===== config.mk =====
export PLATFORM = ihp-sg13g2
export DESIGN_NAME = chunked_seq_adder
export DESIGN_NICKNAME = d
export VERILOG_FILES = /design/src/rtl/chunked_seq_adder_pkg.sv /design/src/rtl/chunked_seq_adder_chunk_adder.sv /design/src/rtl/chunked_seq_adder.sv
export SDC_FILE = /design/constraint.sdc
export NUM_CORES = 1
export LEC_CHECK = 0
export BUFFER_PORTS_ARGS = -buffer_cell sg13g2_buf_2
export CORE_UTILIZATION = 55
export DETAILED_ROUTE_END_ITERATION = 10
export PLACE_DENSITY = 0.89
export SLEW_MARGIN = 20
export SYNTH_ARGS = -nofsm -noshare
export SYNTH_HDL_FRONTEND = slang
export SYNTH_SLANG_ARGS = --single-unit

===== constraint.sdc =====
create_clock -name clk -period 1.3 [get_ports clk]
set_clock_uncertainty 0.1 [all_clocks]
set_input_delay 0.13 -clock clk [delete_from_list [all_inputs] [get_ports clk]]
set_output_delay 0.13 -clock clk [all_outputs]
set_load 0.01 [all_outputs]

===== src/rtl/chunked_seq_adder_pkg.sv =====
// Shared types and sizing helpers for the chunk-serial adder/subtractor.
package chunked_seq_adder_pkg;

  typedef enum logic [1:0] {
    IDLE = 2'd0,
    CALC = 2'd1,
    DONE = 2'd2
  } state_t;

  function automatic int unsigned calc_nchunk(input int unsigned width, input int unsigned chunk);
    return width / chunk;
  endfunction

  // Index counter width; a single-chunk configuration still needs one bit.
  function automatic int unsigned calc_idx_w(input int unsigned nchunk);
    return (nchunk > 1) ? $clog2(nchunk) : 1;
  endfunction

endpackage


===== src/rtl/chunked_seq_adder_chunk_adder.sv =====
// Combinational CHUNK-bit ripple adder; also exposes the carry into its MSB.
module chunk_adder #(
  parameter int unsigned CHUNK = 4
) (
  input  logic [CHUNK-1:0] x,
  input  logic [CHUNK-1:0] y,
  input  logic             ci,
  output logic [CHUNK-1:0] s,
  output logic             co,
  output logic             c_msb
);

  logic [CHUNK:0] c;

  always_comb begin
    c    = '0;
    s    = '0;
    c[0] = ci;
    for (int unsigned i = 0; i < CHUNK; i++) begin
      s[i]   = x[i] ^ y[i] ^ c[i];
      c[i+1] = (x[i] & y[i]) | (c[i] & (x[i] ^ y[i]));
    end
  end

  assign co    = c[CHUNK];
  assign c_msb = c[CHUNK-1];

endmodule


===== src/rtl/chunked_seq_adder.sv =====
// Multi-cycle WIDTH-bit adder/subtractor: one CHUNK-bit slice per cycle, LSB first,
// with valid/ready handshakes on operands and result.
module chunked_seq_adder
  import chunked_seq_adder_pkg::*;
#(
  parameter int unsigned WIDTH = 16,
  parameter int unsigned CHUNK = 4
) (
  input  logic             clk,
  input  logic             rst_n,
  input  logic             in_valid,
  output logic             in_ready,
  input  logic [WIDTH-1:0] a,
  input  logic [WIDTH-1:0] b,
  input  logic             cin,
  input  logic             sub,
  output logic             out_valid,
  input  logic             out_ready,
  output logic [WIDTH-1:0] sum,
  output logic             cout,
  output logic             ovf
);

  localparam int unsigned NCHUNK = calc_nchunk(WIDTH, CHUNK);
  localparam int unsigned IDX_W  = calc_idx_w(NCHUNK);
  localparam logic [IDX_W-1:0] LAST_IDX = IDX_W'(NCHUNK - 1);

  state_t state_q, state_d;

  logic [WIDTH-1:0] a_q, b_q, acc_q, acc_next;
  logic             carry_q;
  logic [IDX_W-1:0] idx_q;
  logic [CHUNK-1:0] slice_s;
  logic             slice_co, slice_cmsb;
  logic             load, step, last;

  // Operands shift right each cycle so the adder always sees the low slice.
  chunk_adder #(.CHUNK(CHUNK)) u_chunk (
    .x     (a_q[CHUNK-1:0]),
    .y     (b_q[CHUNK-1:0]),
    .ci    (carry_q),
    .s     (slice_s),
    .co    (slice_co),
    .c_msb (slice_cmsb)
  );

  // New slice enters at the top; after NCHUNK shifts chunk 0 sits at the bottom.
  assign acc_next = WIDTH'({slice_s, acc_q} >> CHUNK);

  always_ff @(posedge clk or negedge rst_n) begin
    if (!rst_n) state_q <= IDLE;
    else        state_q <= state_d;
  end

  always_comb begin
    state_d = state_q;
    load    = 1'b0;
    step    = 1'b0;
    last    = 1'b0;
    case (state_q)
      IDLE: begin
        if (in_valid) begin
          load    = 1'b1;
          state_d = CALC;
        end
      end
      CALC: begin
        step = 1'b1;
        if (idx_q == LAST_IDX) begin
          last    = 1'b1;
          state_d = DONE;
        end
      end
      DONE: begin
        if (out_ready) state_d = IDLE;
      end
      default: state_d = IDLE;
    endcase
  end

  always_ff @(posedge clk or negedge rst_n) begin
    if (!rst_n) begin
      in_ready  <= 1'b1;
      out_valid <= 1'b0;
      a_q       <= '0;
      b_q       <= '0;
      acc_q     <= '0;
      carry_q   <= 1'b0;
      idx_q     <= '0;
      sum       <= '0;
      cout      <= 1'b0;
      ovf       <= 1'b0;
    end else begin
      in_ready  <= (state_d == IDLE);
      out_valid <= (state_d == DONE);
      if (load) begin
        a_q     <= a;
        b_q     <= b ^ {WIDTH{sub}};
        carry_q <= sub | cin;
        idx_q   <= '0;
      end else if (step) begin
        a_q     <= a_q >> CHUNK;
        b_q     <= b_q >> CHUNK;
        carry_q <= slice_co;
        acc_q   <= acc_next;
        idx_q   <= idx_q + IDX_W'(1);
        // Result registers change only when a full result is ready.
        if (last) begin
          sum  <= acc_next;
          cout <= slice_co;
          ovf  <= slice_cmsb ^ slice_co;
        end
      end
    end
  end

endmodule


# Word-level counts from Yosys, hierarchy flattened
# Cells that the tools add are included.
[classes] order_cmp=0 n_reduce_logical=5 div=0 add_sub_neg=1 n_bitwise=24 multipliers=0 n_eq_ne=4 n_mux=17 shift=0
[ops] op="16-bit two-way mux" count=4
[ops] op="16-bit XOR" count=1
[ops] op="2-bit two-way mux" count=5
[ops] op="1-bit XOR" count=9
[ops] op="1-bit bitwise AND" count=8
[ops] op="1-bit two-way mux" count=7
[ops] op="2-bit equality test, second input constant" count=3
[ops] op="2-bit case mux with 3 select lines" count=1
[ops] op="1-bit bitwise OR" count=5
[ops] op="2-bit logical NOT" count=2
[ops] op="3-bit AND reduction" count=1
[ops] op="2-bit by 1-bit adder with 2-bit output, second input constant" count=1
[ops] op="2-bit by 1-bit equality test with 1-bit output, second input constant" count=1
[ops] op="2-bit AND reduction" count=1
[ops] op="2-bit nonzero test" count=1
[ops] op="1-bit inverter" count=1
[totals] ram_bits=0 latch_bits=0 ff_bits=73 rom_bits=0 mem_count=0 in_bits=38

# Logic depth before layout (Yosys ltp)
# Gate-level depths: netlist of the first run.
[logic_depth] ltp_word=11 mapped_depth=7 ltp_nobuf=4

# By module
# A second synthesis of the first run with hierarchy kept.
[hier_totals] hier_cells=299 area_unflattened_um2=5912.0
[by_module_without_submodules] mod="chunked_seq_adder" area_per_inst_um2=5621.7 cells_each=272 instances=1
[by_module_without_submodules] mod="chunk_adder" area_per_inst_um2=290.3 cells_each=27 instances=1

# Worst setup path before layout of the first run
# Ideal clock, no wire load.
[synth_timing] kind="reg-to-reg" start="reg state_q[0]" end="reg sum[4]" setup_ps=118 arrival_ps=786 period_less_slack_ps=1004 stages_incl_launch_ff=7 setup_slack_ps=296 path_cell_list="dfrbpq_1 > buf_8 > nor2b_2 > buf_8 > nand2_2 > buf_8 > mux2_1"
[synth_between] elab_chain_len=4 elab_cells_between_ends=7 classes_between="1 x eq/ne; 3 x mux; 1 x bitwise; 2 x reduce/logical"
[synth_lines] item="start, declared" line="chunked_seq_adder.sv:28" rtl="state_t state_q, state_d;"
[synth_lines] item="start signal, assigned" line="chunked_seq_adder.sv:52" rtl="else state_q <= state_d;"
[synth_lines] item="2-bit logical NOT" line="chunked_seq_adder.sv:60" rtl="case (state_q)"
[synth_lines] item="1-bit two-way mux" line="chunked_seq_adder.sv:60"
[synth_lines] item="1-bit inverter (no line)"
[synth_lines] item="3-bit AND reduction (no line) (*)"
[synth_lines] item="end signal, assigned" line="chunked_seq_adder.sv:109" rtl="sum <= acc_next;"
[synth_lines] item="end, declared" line="chunked_seq_adder.sv:19" rtl="output logic [WIDTH-1:0] sum,"
# Every way passes the cells marked *; elsewhere a longest branch is shown, timed or not.
# A chain may end at the register's enable or synchronous reset.

# Worst setup path in the final report of the first run
[layout_timing] start="reg out_valid" end="out out_valid"
[layout_rtl] item="start, declared" line="chunked_seq_adder.sv:17" rtl="output logic out_valid,"
[layout_rtl] item="start signal, assigned" line="chunked_seq_adder.sv:95" rtl="out_valid <= (state_d == DONE);"
# No word-level cell between the ends.

==> results_dict.tcl, run 1 <==
set metrics [dict create \
    status "complete, but fails checks" \
    violations "fanout limit" \
    nets 470 \
    maxCapViolCount 0 \
    start_util_pct 58.3 \
    synth_common_cells "dfrbpq_1, a22oi_1, o21ai_1" \
    cts_setup_buffers 0 \
    dpl.hpwl_um 8420 \
    cpMaxStageDelayCell "dfrbpq_1" \
    antenna_cells 0 \
    drc 0 \
    synth_seq_area_share_pct 56.6 \
    postSynthAreaPerCell_sq_um 18.6 \
    path_buf_inv 3 \
    crit_path_max_fanout 7 \
    cts_made_buffers 17 \
    wire_per_inst_um 26.2 \
    clk_latency_ns 0.33 \
    finalHoldViolations 0 \
    yosysUniqueCellTypes 28 \
    tritoncts "done" \
    vias_per_cell 6.24 \
    critical_path.cell_chain "buf_1 > buf_2 > buf_2" \
    synthCells 317 \
    antenna_found_initial 0 \
    yosys_warnings 1 \
    synth_seq_cells 68 \
    crit_required_ns 1.07 \
    clkTransAtPathRegs_ns 0.03 \
    tightest_slew_ns 0.275 \
    globalplace.congestion 0.517 \
    drtPass1Iterations 4 \
    synth_most_common_cell "dfrbpq_1" \
    syn_area_sq_mm 0.00588 \
    grt_pass1_vias 2801 \
    syn_nets 355 \
    ir_worst_vdd_v 0.0265 \
    yosysTopAreaCell "dfrbpq_1" \
    crit_path_end_kind "output pin" \
    detail-route-antenna-nets 0 \
    min_period_ns 1.21 \
    drt-initial-drc-count 232 \
    utilization_pct 72.2 \
    drv_slew 0 \
    cts_sinks 68 \
    routed_wl_um 11600 \
    dieWidth_um 138 \
    die_area_sq_mm 0.0192 \
    grt_pass1_wl_um 18700 \
    track_usage_pct 8.69 \
    cp_common_cell "buf_2" \
    tns_ns 0 \
    worst_path_largest_cell_delay_ns 0.23 \
    synth_top_cell_area_share_pct 56.6 \
    p_leak_nw 234 \
    min_period_over_period_pct 92.9 \
    criticalPathCategory "reg -> out" \
    rows 26 \
    grt_max_degree 17 \
    syn_to_final_growth_pct 23.9 \
    cp_top_family "buffers and inverters" \
    drv_fanout 1 \
    drive_gt1_share_pct 19.5 \
    synth.area.top_cells "dfrbpq_1, mux2_1, a22oi_1, o21ai_1, xnor2_1" \
    clockBufferDepth 2 \
    power-per-cell-area_mw_per_mm2 1180 \
    cp-start-kind "register" \
    setup_viol 0 \
    hold_path_class "in -> reg" \
    max-slew-margin-rel_pct 89.0 \
    cts-root-buf "buf_4" \
    grt-ovfl-total 0 \
    ys.flop_type "dfrbpq_1" \
    crit_arrival_ns 0.98 \
    fmax_mhz 828 \
    core-area_sq_mm 0.0101 \
    ios 58 \
    rsz0062_at_grt "false" \
    die_y_um 138 \
    cts_htree_levels 4 \
    io_buffers 57 \
    nWellTaps 0 \
    vias 2758 \
]
## final timing paths
path	start	end	slack, ns	cells after the start
hold / removal	b[4]	b_q[4]	0.02	5
min in group asynchronous	rst_n	cout	0.06	2
max in group asynchronous	rst_n	a_q[6]	0.81	3
hold reg to reg	sum[13]	sum[13]	0.18	2
setup reg to reg	state_q[0]	a_q[13]	0.18	4
setup / recovery	out_valid	out_valid	0.09	3
## report_power, final
part	internal, W	switching, W	total (W)
combinational	0.00116	0.00131	0.00247
clock	0.000954	0.000573	0.00153
sequential	0.00418	0.000416	0.00460
total	0.00630	0.00229	0.00859
## through the flow
step / hold WS, ns / power, W / setup slack [ns] / area (sq um) / instances
2_1_floorplan: 0.127 / 0.00629 / 0.296 / 5880 / 317
3_3_place_gp: 0.172 / 0.00687 / 0.236 / 6470 / 391
3_5_place_dp: 0.176 / 0.00703 / 0.200 / 6470 / 391
4_1_cts: 0.00332 / 0.00862 / 0.0326 / 7290 / 442
5_1_grt: 0.0153 / 0.00907 / 0.00933 / 7290 / 442
6_report: 0.0204 / 0.00859 / 0.0923 / 7290 / 442
## cell usage in the layout, fill, tap and decap left out, types with 18 or more instances in the layout
| cell | Yosys | routed |
|---|---|---|
| a21oi_1 | 18 | 18 |
| a22oi_1 | 37 | 37 |
| buf_1 | 9 | 30 |
| buf_2 | 8 | 64 |
| dfrbpq_1 | 68 | 68 |
| dlygate4sd3_1 | 0 | 22 |
| inv_1 | 26 | 38 |
| mux2_1 | 23 | 23 |
| nand2_1 | 28 | 28 |
| nor2_1 | 21 | 21 |
| o21ai_1 | 31 | 31 |
## registers in the layout, indices dropped and copies added, names as in the netlist
signal and flops:
out_valid 1, sum 16, b_q 16, acc_q 12
in_ready 1, cout 1, carry_q 1, state_q 1
a_q 16, ovf 1, idx_q 2
## tightest hold or removal path, stage by stage
cell     delay, ns
buf_2         0.06
xnor2_1       0.07
a22oi_1       0.05
nor2_1        0.06
a21oi_1       0.04
## layout make-up
cell class / instances / area [sq um]
flip-flops and latches: 68 / 3330
repair buffers: 116 / 1160
fillers: 423 / 2810
clock buffers: 17 / 392
clock inverters: 12 / 65.3
inverters: 26 / 142
multi-input cells: 203 / 2200
## repair_timing
item | CTS | global route
endpoints found under the setup margin | 0 | 1
hold buffers | 22 | 0
gates resized for setup | 0 | 1
hold endpoints to repair | 23 | 0
## cells by family (layout without fill, tap and decap cells)
| logic type | count (synthesis) | after routing | synth area share (%) |
|---|---|---|---|
| DFF | 68 | 68 | 56.6 |
| buffers and inverters | 46 | 171 | 5.95 |
| and+or+nand+nor | 70 | 70 | 10.0 |
| xor gates and xnor gates | 23 | 23 | 5.68 |
| AOI/OAI and AO/OA | 87 | 87 | 14.6 |
| muxes | 23 | 23 | 7.10 |
## metal layers
metal	routed length, um	GRT usage [%]	vias up
Metal1	-	-	1396
Metal2	6080	23.0	1255
Metal3	4830	12.6	102
Metal4	667	0.533	5
Metal5	13	0	-
Note: power is estimated with default switching activity, not from simulation.
==> run 2, diff against run 1 <==
Clock period 1.3 ns to 1.5 ns, I/O delays scaled along.
==> results_dict.tcl, run 2 (synthesized netlist as in run 1, its figures left out) <==
set metrics [dict create \
    fill_cells 438 \
    violations "fanout limit" \
    track_usage_pct 8.57 \
    largestRegisters "a_q x16, b_q x16, sum x16" \
    critical_path.cell_chain "nor2b_1 > buf_2 > buf_1 > a22oi_1 > nor2_1 > a21oi_1" \
    clkPwrFrac_pct 18.0 \
    maxCapViolCount 0 \
    dpl.hpwl_um 8270 \
    p_sw_w 0.00203 \
    drive_gt1_share_pct 18.9 \
    ir_worst_vdd_v 0.0196 \
    min_period_over_period_pct 82.5 \
    drv_fanout 1 \
    layout_common_cells "dfrbpq_1, buf_2, inv_1, a22oi_1" \
    cts_htree_levels 4 \
    cts_sinks 68 \
    cts_resized 0 \
    crit_path_max_fanout 8 \
    tritoncts "done" \
    finalHoldViolations 0 \
    detail-route-antenna-nets 0 \
    grt_max_degree 17 \
    clkTransAtPathRegs_ns 0.03 \
    p_int_w 0.00545 \
    grt_pass1_vias 2826 \
    setup_viol 0 \
    tns_ns 0 \
    p_seq_share_pct 53.5 \
    min_period_ns 1.24 \
    switching_share_pct 27.1 \
    ios 58 \
    routed_wl_um 11400 \
    fin_cells 440 \
    crit_arrival_ns 1.34 \
    nWellTaps 0 \
    grt-ovfl-total 0 \
    drv_slew 0 \
    crit_required_ns 1.61 \
    drc 0 \
    clk_latency_ns 0.33 \
    startpoint "state_q[0]" \
    place_inst 389 \
    drt-initial-drc-count 299 \
    drtPass1Iterations 4 \
    worst_path_largest_cell_delay_ns 0.25 \
    p_leak_nw 231 \
    cpMaxStageDelayCell "nor2b_1" \
    die_area_sq_mm 0.0192 \
    cts_made_buffers 17 \
    timing.rr.start "state_q[0]" \
    vias 2730 \
    rsz0062_at_grt "false" \
    dieWidth_um 138 \
    die_y_um 138 \
    io_buffers 57 \
    hold_path_class "in -> reg" \
    final_common_cell "dfrbpq_1" \
    tightest_slew_ns 0.272 \
    nets 468 \
    wire_per_inst_um 25.9 \
    syn_to_final_growth_pct 23.7 \
    crit_path_end_kind "register" \
    cp-start-kind "register" \
    core-area_sq_mm 0.0101 \
    vias_per_cell 6.20 \
    start_util_pct 58.3 \
    power-per-cell-area_mw_per_mm2 1030 \
    cts-root-buf "buf_4" \
    clockBufferDepth 2 \
    criticalPathCategory "reg -> reg" \
    antenna_found_initial 0 \
    max-slew-margin-rel_pct 89.2 \
    globalplace.congestion 0.515 \
    antenna_cells 0 \
    combinationalPowerShare_pct 28.6 \
    status "complete, but fails checks" \
    hold_start "b[14]" \
    fmax_mhz 808 \
    rows 26 \
    grt_pass1_wl_um 18400 \
]
==> run 2: path summary, 6_finish.rpt <==
kind / cells after the start / end / slack [ns]
max: 6 / b_q[4] / 0.26
min reg2reg: 2 / a_q[7] / 0.19
max reg2reg: 6 / b_q[4] / 0.26
min in group asynchronous: 2 / out_valid / 0.33
min: 4 / b_q[14] / 0.02
max in group asynchronous: 4 / a_q[11] / 0.45
==> run 2: layer usage <==
layer | routed length, um | vias up | share of wire, % | GRT usage [%]
Metal1 | - | 1383 | - | -
Metal2 | 6070 | 1250 | 53 | 22.8
Metal3 | 4810 | 95 | 42 | 12.5
Metal4 | 511 | 2 | 4.5 | 0.339
Metal5 | 27 | - | 0.24 | 0
==> run 2: layout make-up <==
| cell class | instances | area, sq um | share of cell area (%) |
|---|---|---|---|
| timing repair buffer | 114 | 1140 | 15.7 |
| inverter | 26 | 142 | 1.95 |
| clock buffer | 17 | 392 | 5.39 |
| clock inverter | 12 | 65.3 | 0.898 |
| sequential | 68 | 3330 | 45.8 |
| multi-input combinational | 203 | 2200 | 30.3 |
==> run 2: power groups by stage <==
stage	Combinational, W	Sequential [W]	Clock (W)
finish	0.00213	0.00399	0.00134
detailed placement	0.00207	0.00402	0
global placement	0.00197	0.00397	0
floorplan	0.00152	0.00393	0
global route	0.00239	0.00407	0.00145
CTS	0.00213	0.00400	0.00136
==> run 2: critical path, delay by kind of cell (launching register included) <==
kind	cells	cell delay, ns
buffers and inverters	2	0.31
AOI/OAI and AO/OA	2	0.12
and+or+nand+nor	2	0.34
DFF	1	0.24
==> run 2: per-stage QoR <==
stage	hold WS, ns	util [%]	worst slack [ns]	instance area [sq um]	power [W]
floorplan	0.147	-	0.496	5880	0.00545
global placement	0.172	64.0	0.322	6460	0.00594
detailed placement	0.179	64.0	0.261	6460	0.00609
CTS	0.00319	72.1	0.258	7270	0.00749
global route	0.0294	72.1	0.138	7270	0.00790
finish	0.0237	72.1	0.263	7270	0.00747
==> run 2: repair_timing <==
| item | in CTS | in global routing |
|---|---|---|
| endpoints found under the hold margin | 25 | 0 |
| setup buffers | 0 | 0 |
| hold buffers | 22 | 0 |
==> run 3, diff against run 2 <==
Clock period 1.5 ns to 1.2 ns, I/O delays scaled along.
==> results_dict.tcl, run 3 (synthesized netlist as in run 1, its figures left out) <==
set metrics [dict create \
    cts_setup_buffers 0 \
    ios 58 \
    detail-route-antenna-nets 0 \
    setup_viol 0 \
    crit_path_end_kind "register" \
    track_usage_pct 8.60 \
    min_period_over_period_pct 93.1 \
    hold_depth 5 \
    status "complete, but fails checks" \
    violations "fanout limit" \
    combinationalPowerShare_pct 29.6 \
    cts_made_buffers 17 \
    worst_path_largest_cell_delay_ns 0.24 \
    layout_common_cells "dfrbpq_1, buf_2, inv_1, a22oi_1" \
    grt_pass1_vias 2820 \
    p_seq_share_pct 52.7 \
    cp_top_family "buffers and inverters" \
    p_sw_w 0.00252 \
    die_area_sq_mm 0.0192 \
    grt_max_degree 17 \
    reg2reg_depth 6 \
    cts_htree_levels 4 \
    drv_fanout 1 \
    power-per-cell-area_mw_per_mm2 1260 \
    vias 2814 \
    placed_cell_area_sq_mm 0.00656 \
    grt-ovfl-total 0 \
    cp-start-kind "register" \
    p_leak_nw 230 \
    tightest_slew_ns 0.254 \
    nWellTaps 0 \
    p_int_w 0.00691 \
    maxCapViolCount 0 \
    rows 26 \
    vias_per_cell 6.23 \
    criticalPathCategory "reg -> reg" \
    globalplace.congestion 0.513 \
    io_buffers 57 \
    utilization_pct 73.9 \
    crit_path_max_fanout 7 \
    wire_per_inst_um 25.7 \
    path_buf_inv 3 \
    antenna_cells 0 \
    rsz0062_at_grt "false" \
    final_area_sq_mm 0.00746 \
    tritoncts "done" \
    dieWidth_um 138 \
    drt-initial-drc-count 318 \
    hold_path_class "in -> reg" \
    start_util_pct 58.3 \
    finalHoldViolations 0 \
    cpMaxStageDelayCell "dfrbpq_1" \
    drive_gt1_share_pct 19.9 \
    die_y_um 138 \
    critical_path.cell_chain "buf_1 > buf_2 > buf_1 > a22oi_1 > nor2_1 > a21oi_1" \
    final_common_cell "dfrbpq_1" \
    cts-root-buf "buf_4" \
    syn_to_final_growth_pct 26.9 \
    dpl.hpwl_um 8130 \
    grt_pass1_wl_um 18700 \
    clkPwrFrac_pct 17.7 \
    max-slew-margin-rel_pct 89.9 \
    min_period_ns 1.12 \
    tns_ns 0 \
    cts_sinks 68 \
    ir_worst_vdd_v 0.0200 \
    crit_arrival_ns 1.23 \
    largestRegisters "a_q x16, b_q x16, sum x16" \
    antenna_found_initial 0 \
    crit_cells 6 \
    fmax_mhz 895 \
    switching_share_pct 26.7 \
    drv_slew 0 \
    core-area_sq_mm 0.0101 \
    clkTransAtPathRegs_ns 0.03 \
    nets 480 \
    drc 0 \
    clk_latency_ns 0.33 \
    routed_wl_um 11600 \
    crit_required_ns 1.31 \
    drtPass1Iterations 4 \
    cp_common_cell "buf_1" \
    clockBufferDepth 2 \
]
## run 3: metrics by stage
stage / hold WS [ns] / cells / worst slack (ns) / total power [W]
finish: 0.0269 / 452 / 0.0830 / 0.00943
global route: 0.0158 / 452 / 0.00618 / 0.00994
CTS: 0.00324 / 452 / 0.0481 / 0.00944
detailed placement: 0.177 / 396 / 0.0950 / 0.00769
global placement: 0.172 / 396 / 0.156 / 0.00754
floorplan: 0.117 / 317 / 0.196 / 0.00682
## run 3: final timing paths
| check | from | to | slack [ns] |
|---|---|---|---|
| setup / recovery | state_q[0] | b_q[9] | 0.08 |
| hold / removal | b[3] | b_q[3] | 0.03 |
| setup reg to reg | state_q[0] | b_q[9] | 0.08 |
| hold reg to reg | sum[14] | sum[14] | 0.19 |
| max in group asynchronous | rst_n | sum[11] | 0.37 |
| min in group asynchronous | rst_n | b_q[13] | 0.27 |
## run 3: layer usage
layer / GRT usage [%] / vias to the layer above / wire length (um)
Metal2: 23.2 / 1297 / 6110
Metal4: 0.0727 / 0 / 584
Metal1: - / 1420 / -
Metal3: 12.5 / 97 / 4900
Metal5: 0 / - / 0
## run 3: cell type report
type / instances / area (sq um)
inverters: 26 / 142
repair buffers: 126 / 1330
multi-input cells: 203 / 2200
fillers: 405 / 2630
flip-flops and latches: 68 / 3330
clock inverters: 12 / 65.3
clock buffers: 17 / 392
## run 3: what timing repair did
action                                 CTS  global route
hold buffers                            27             0
endpoints found under the hold margin   31             0
resized for setup                        0             1
setup endpoints to repair                0             2
## run 3: power by group through the flow
stage               registers [W]  clock network (W)  logic [W]
floorplan                 0.00492                  0    0.00190
global placement          0.00495                  0    0.00258
detailed placement        0.00500                  0    0.00269
CTS                       0.00498            0.00169    0.00278
global route              0.00506            0.00179    0.00309
finish                    0.00497            0.00167    0.00279
## run 3: worst min-delay path, delay by kind of cell
family | cells | cell delay, ns
AO/OA/AOI/OAI | 2 | 0.10
XOR/XNOR | 1 | 0.09
buffers and inverters | 1 | 0.06
AND/OR/NAND/NOR | 1 | 0.06
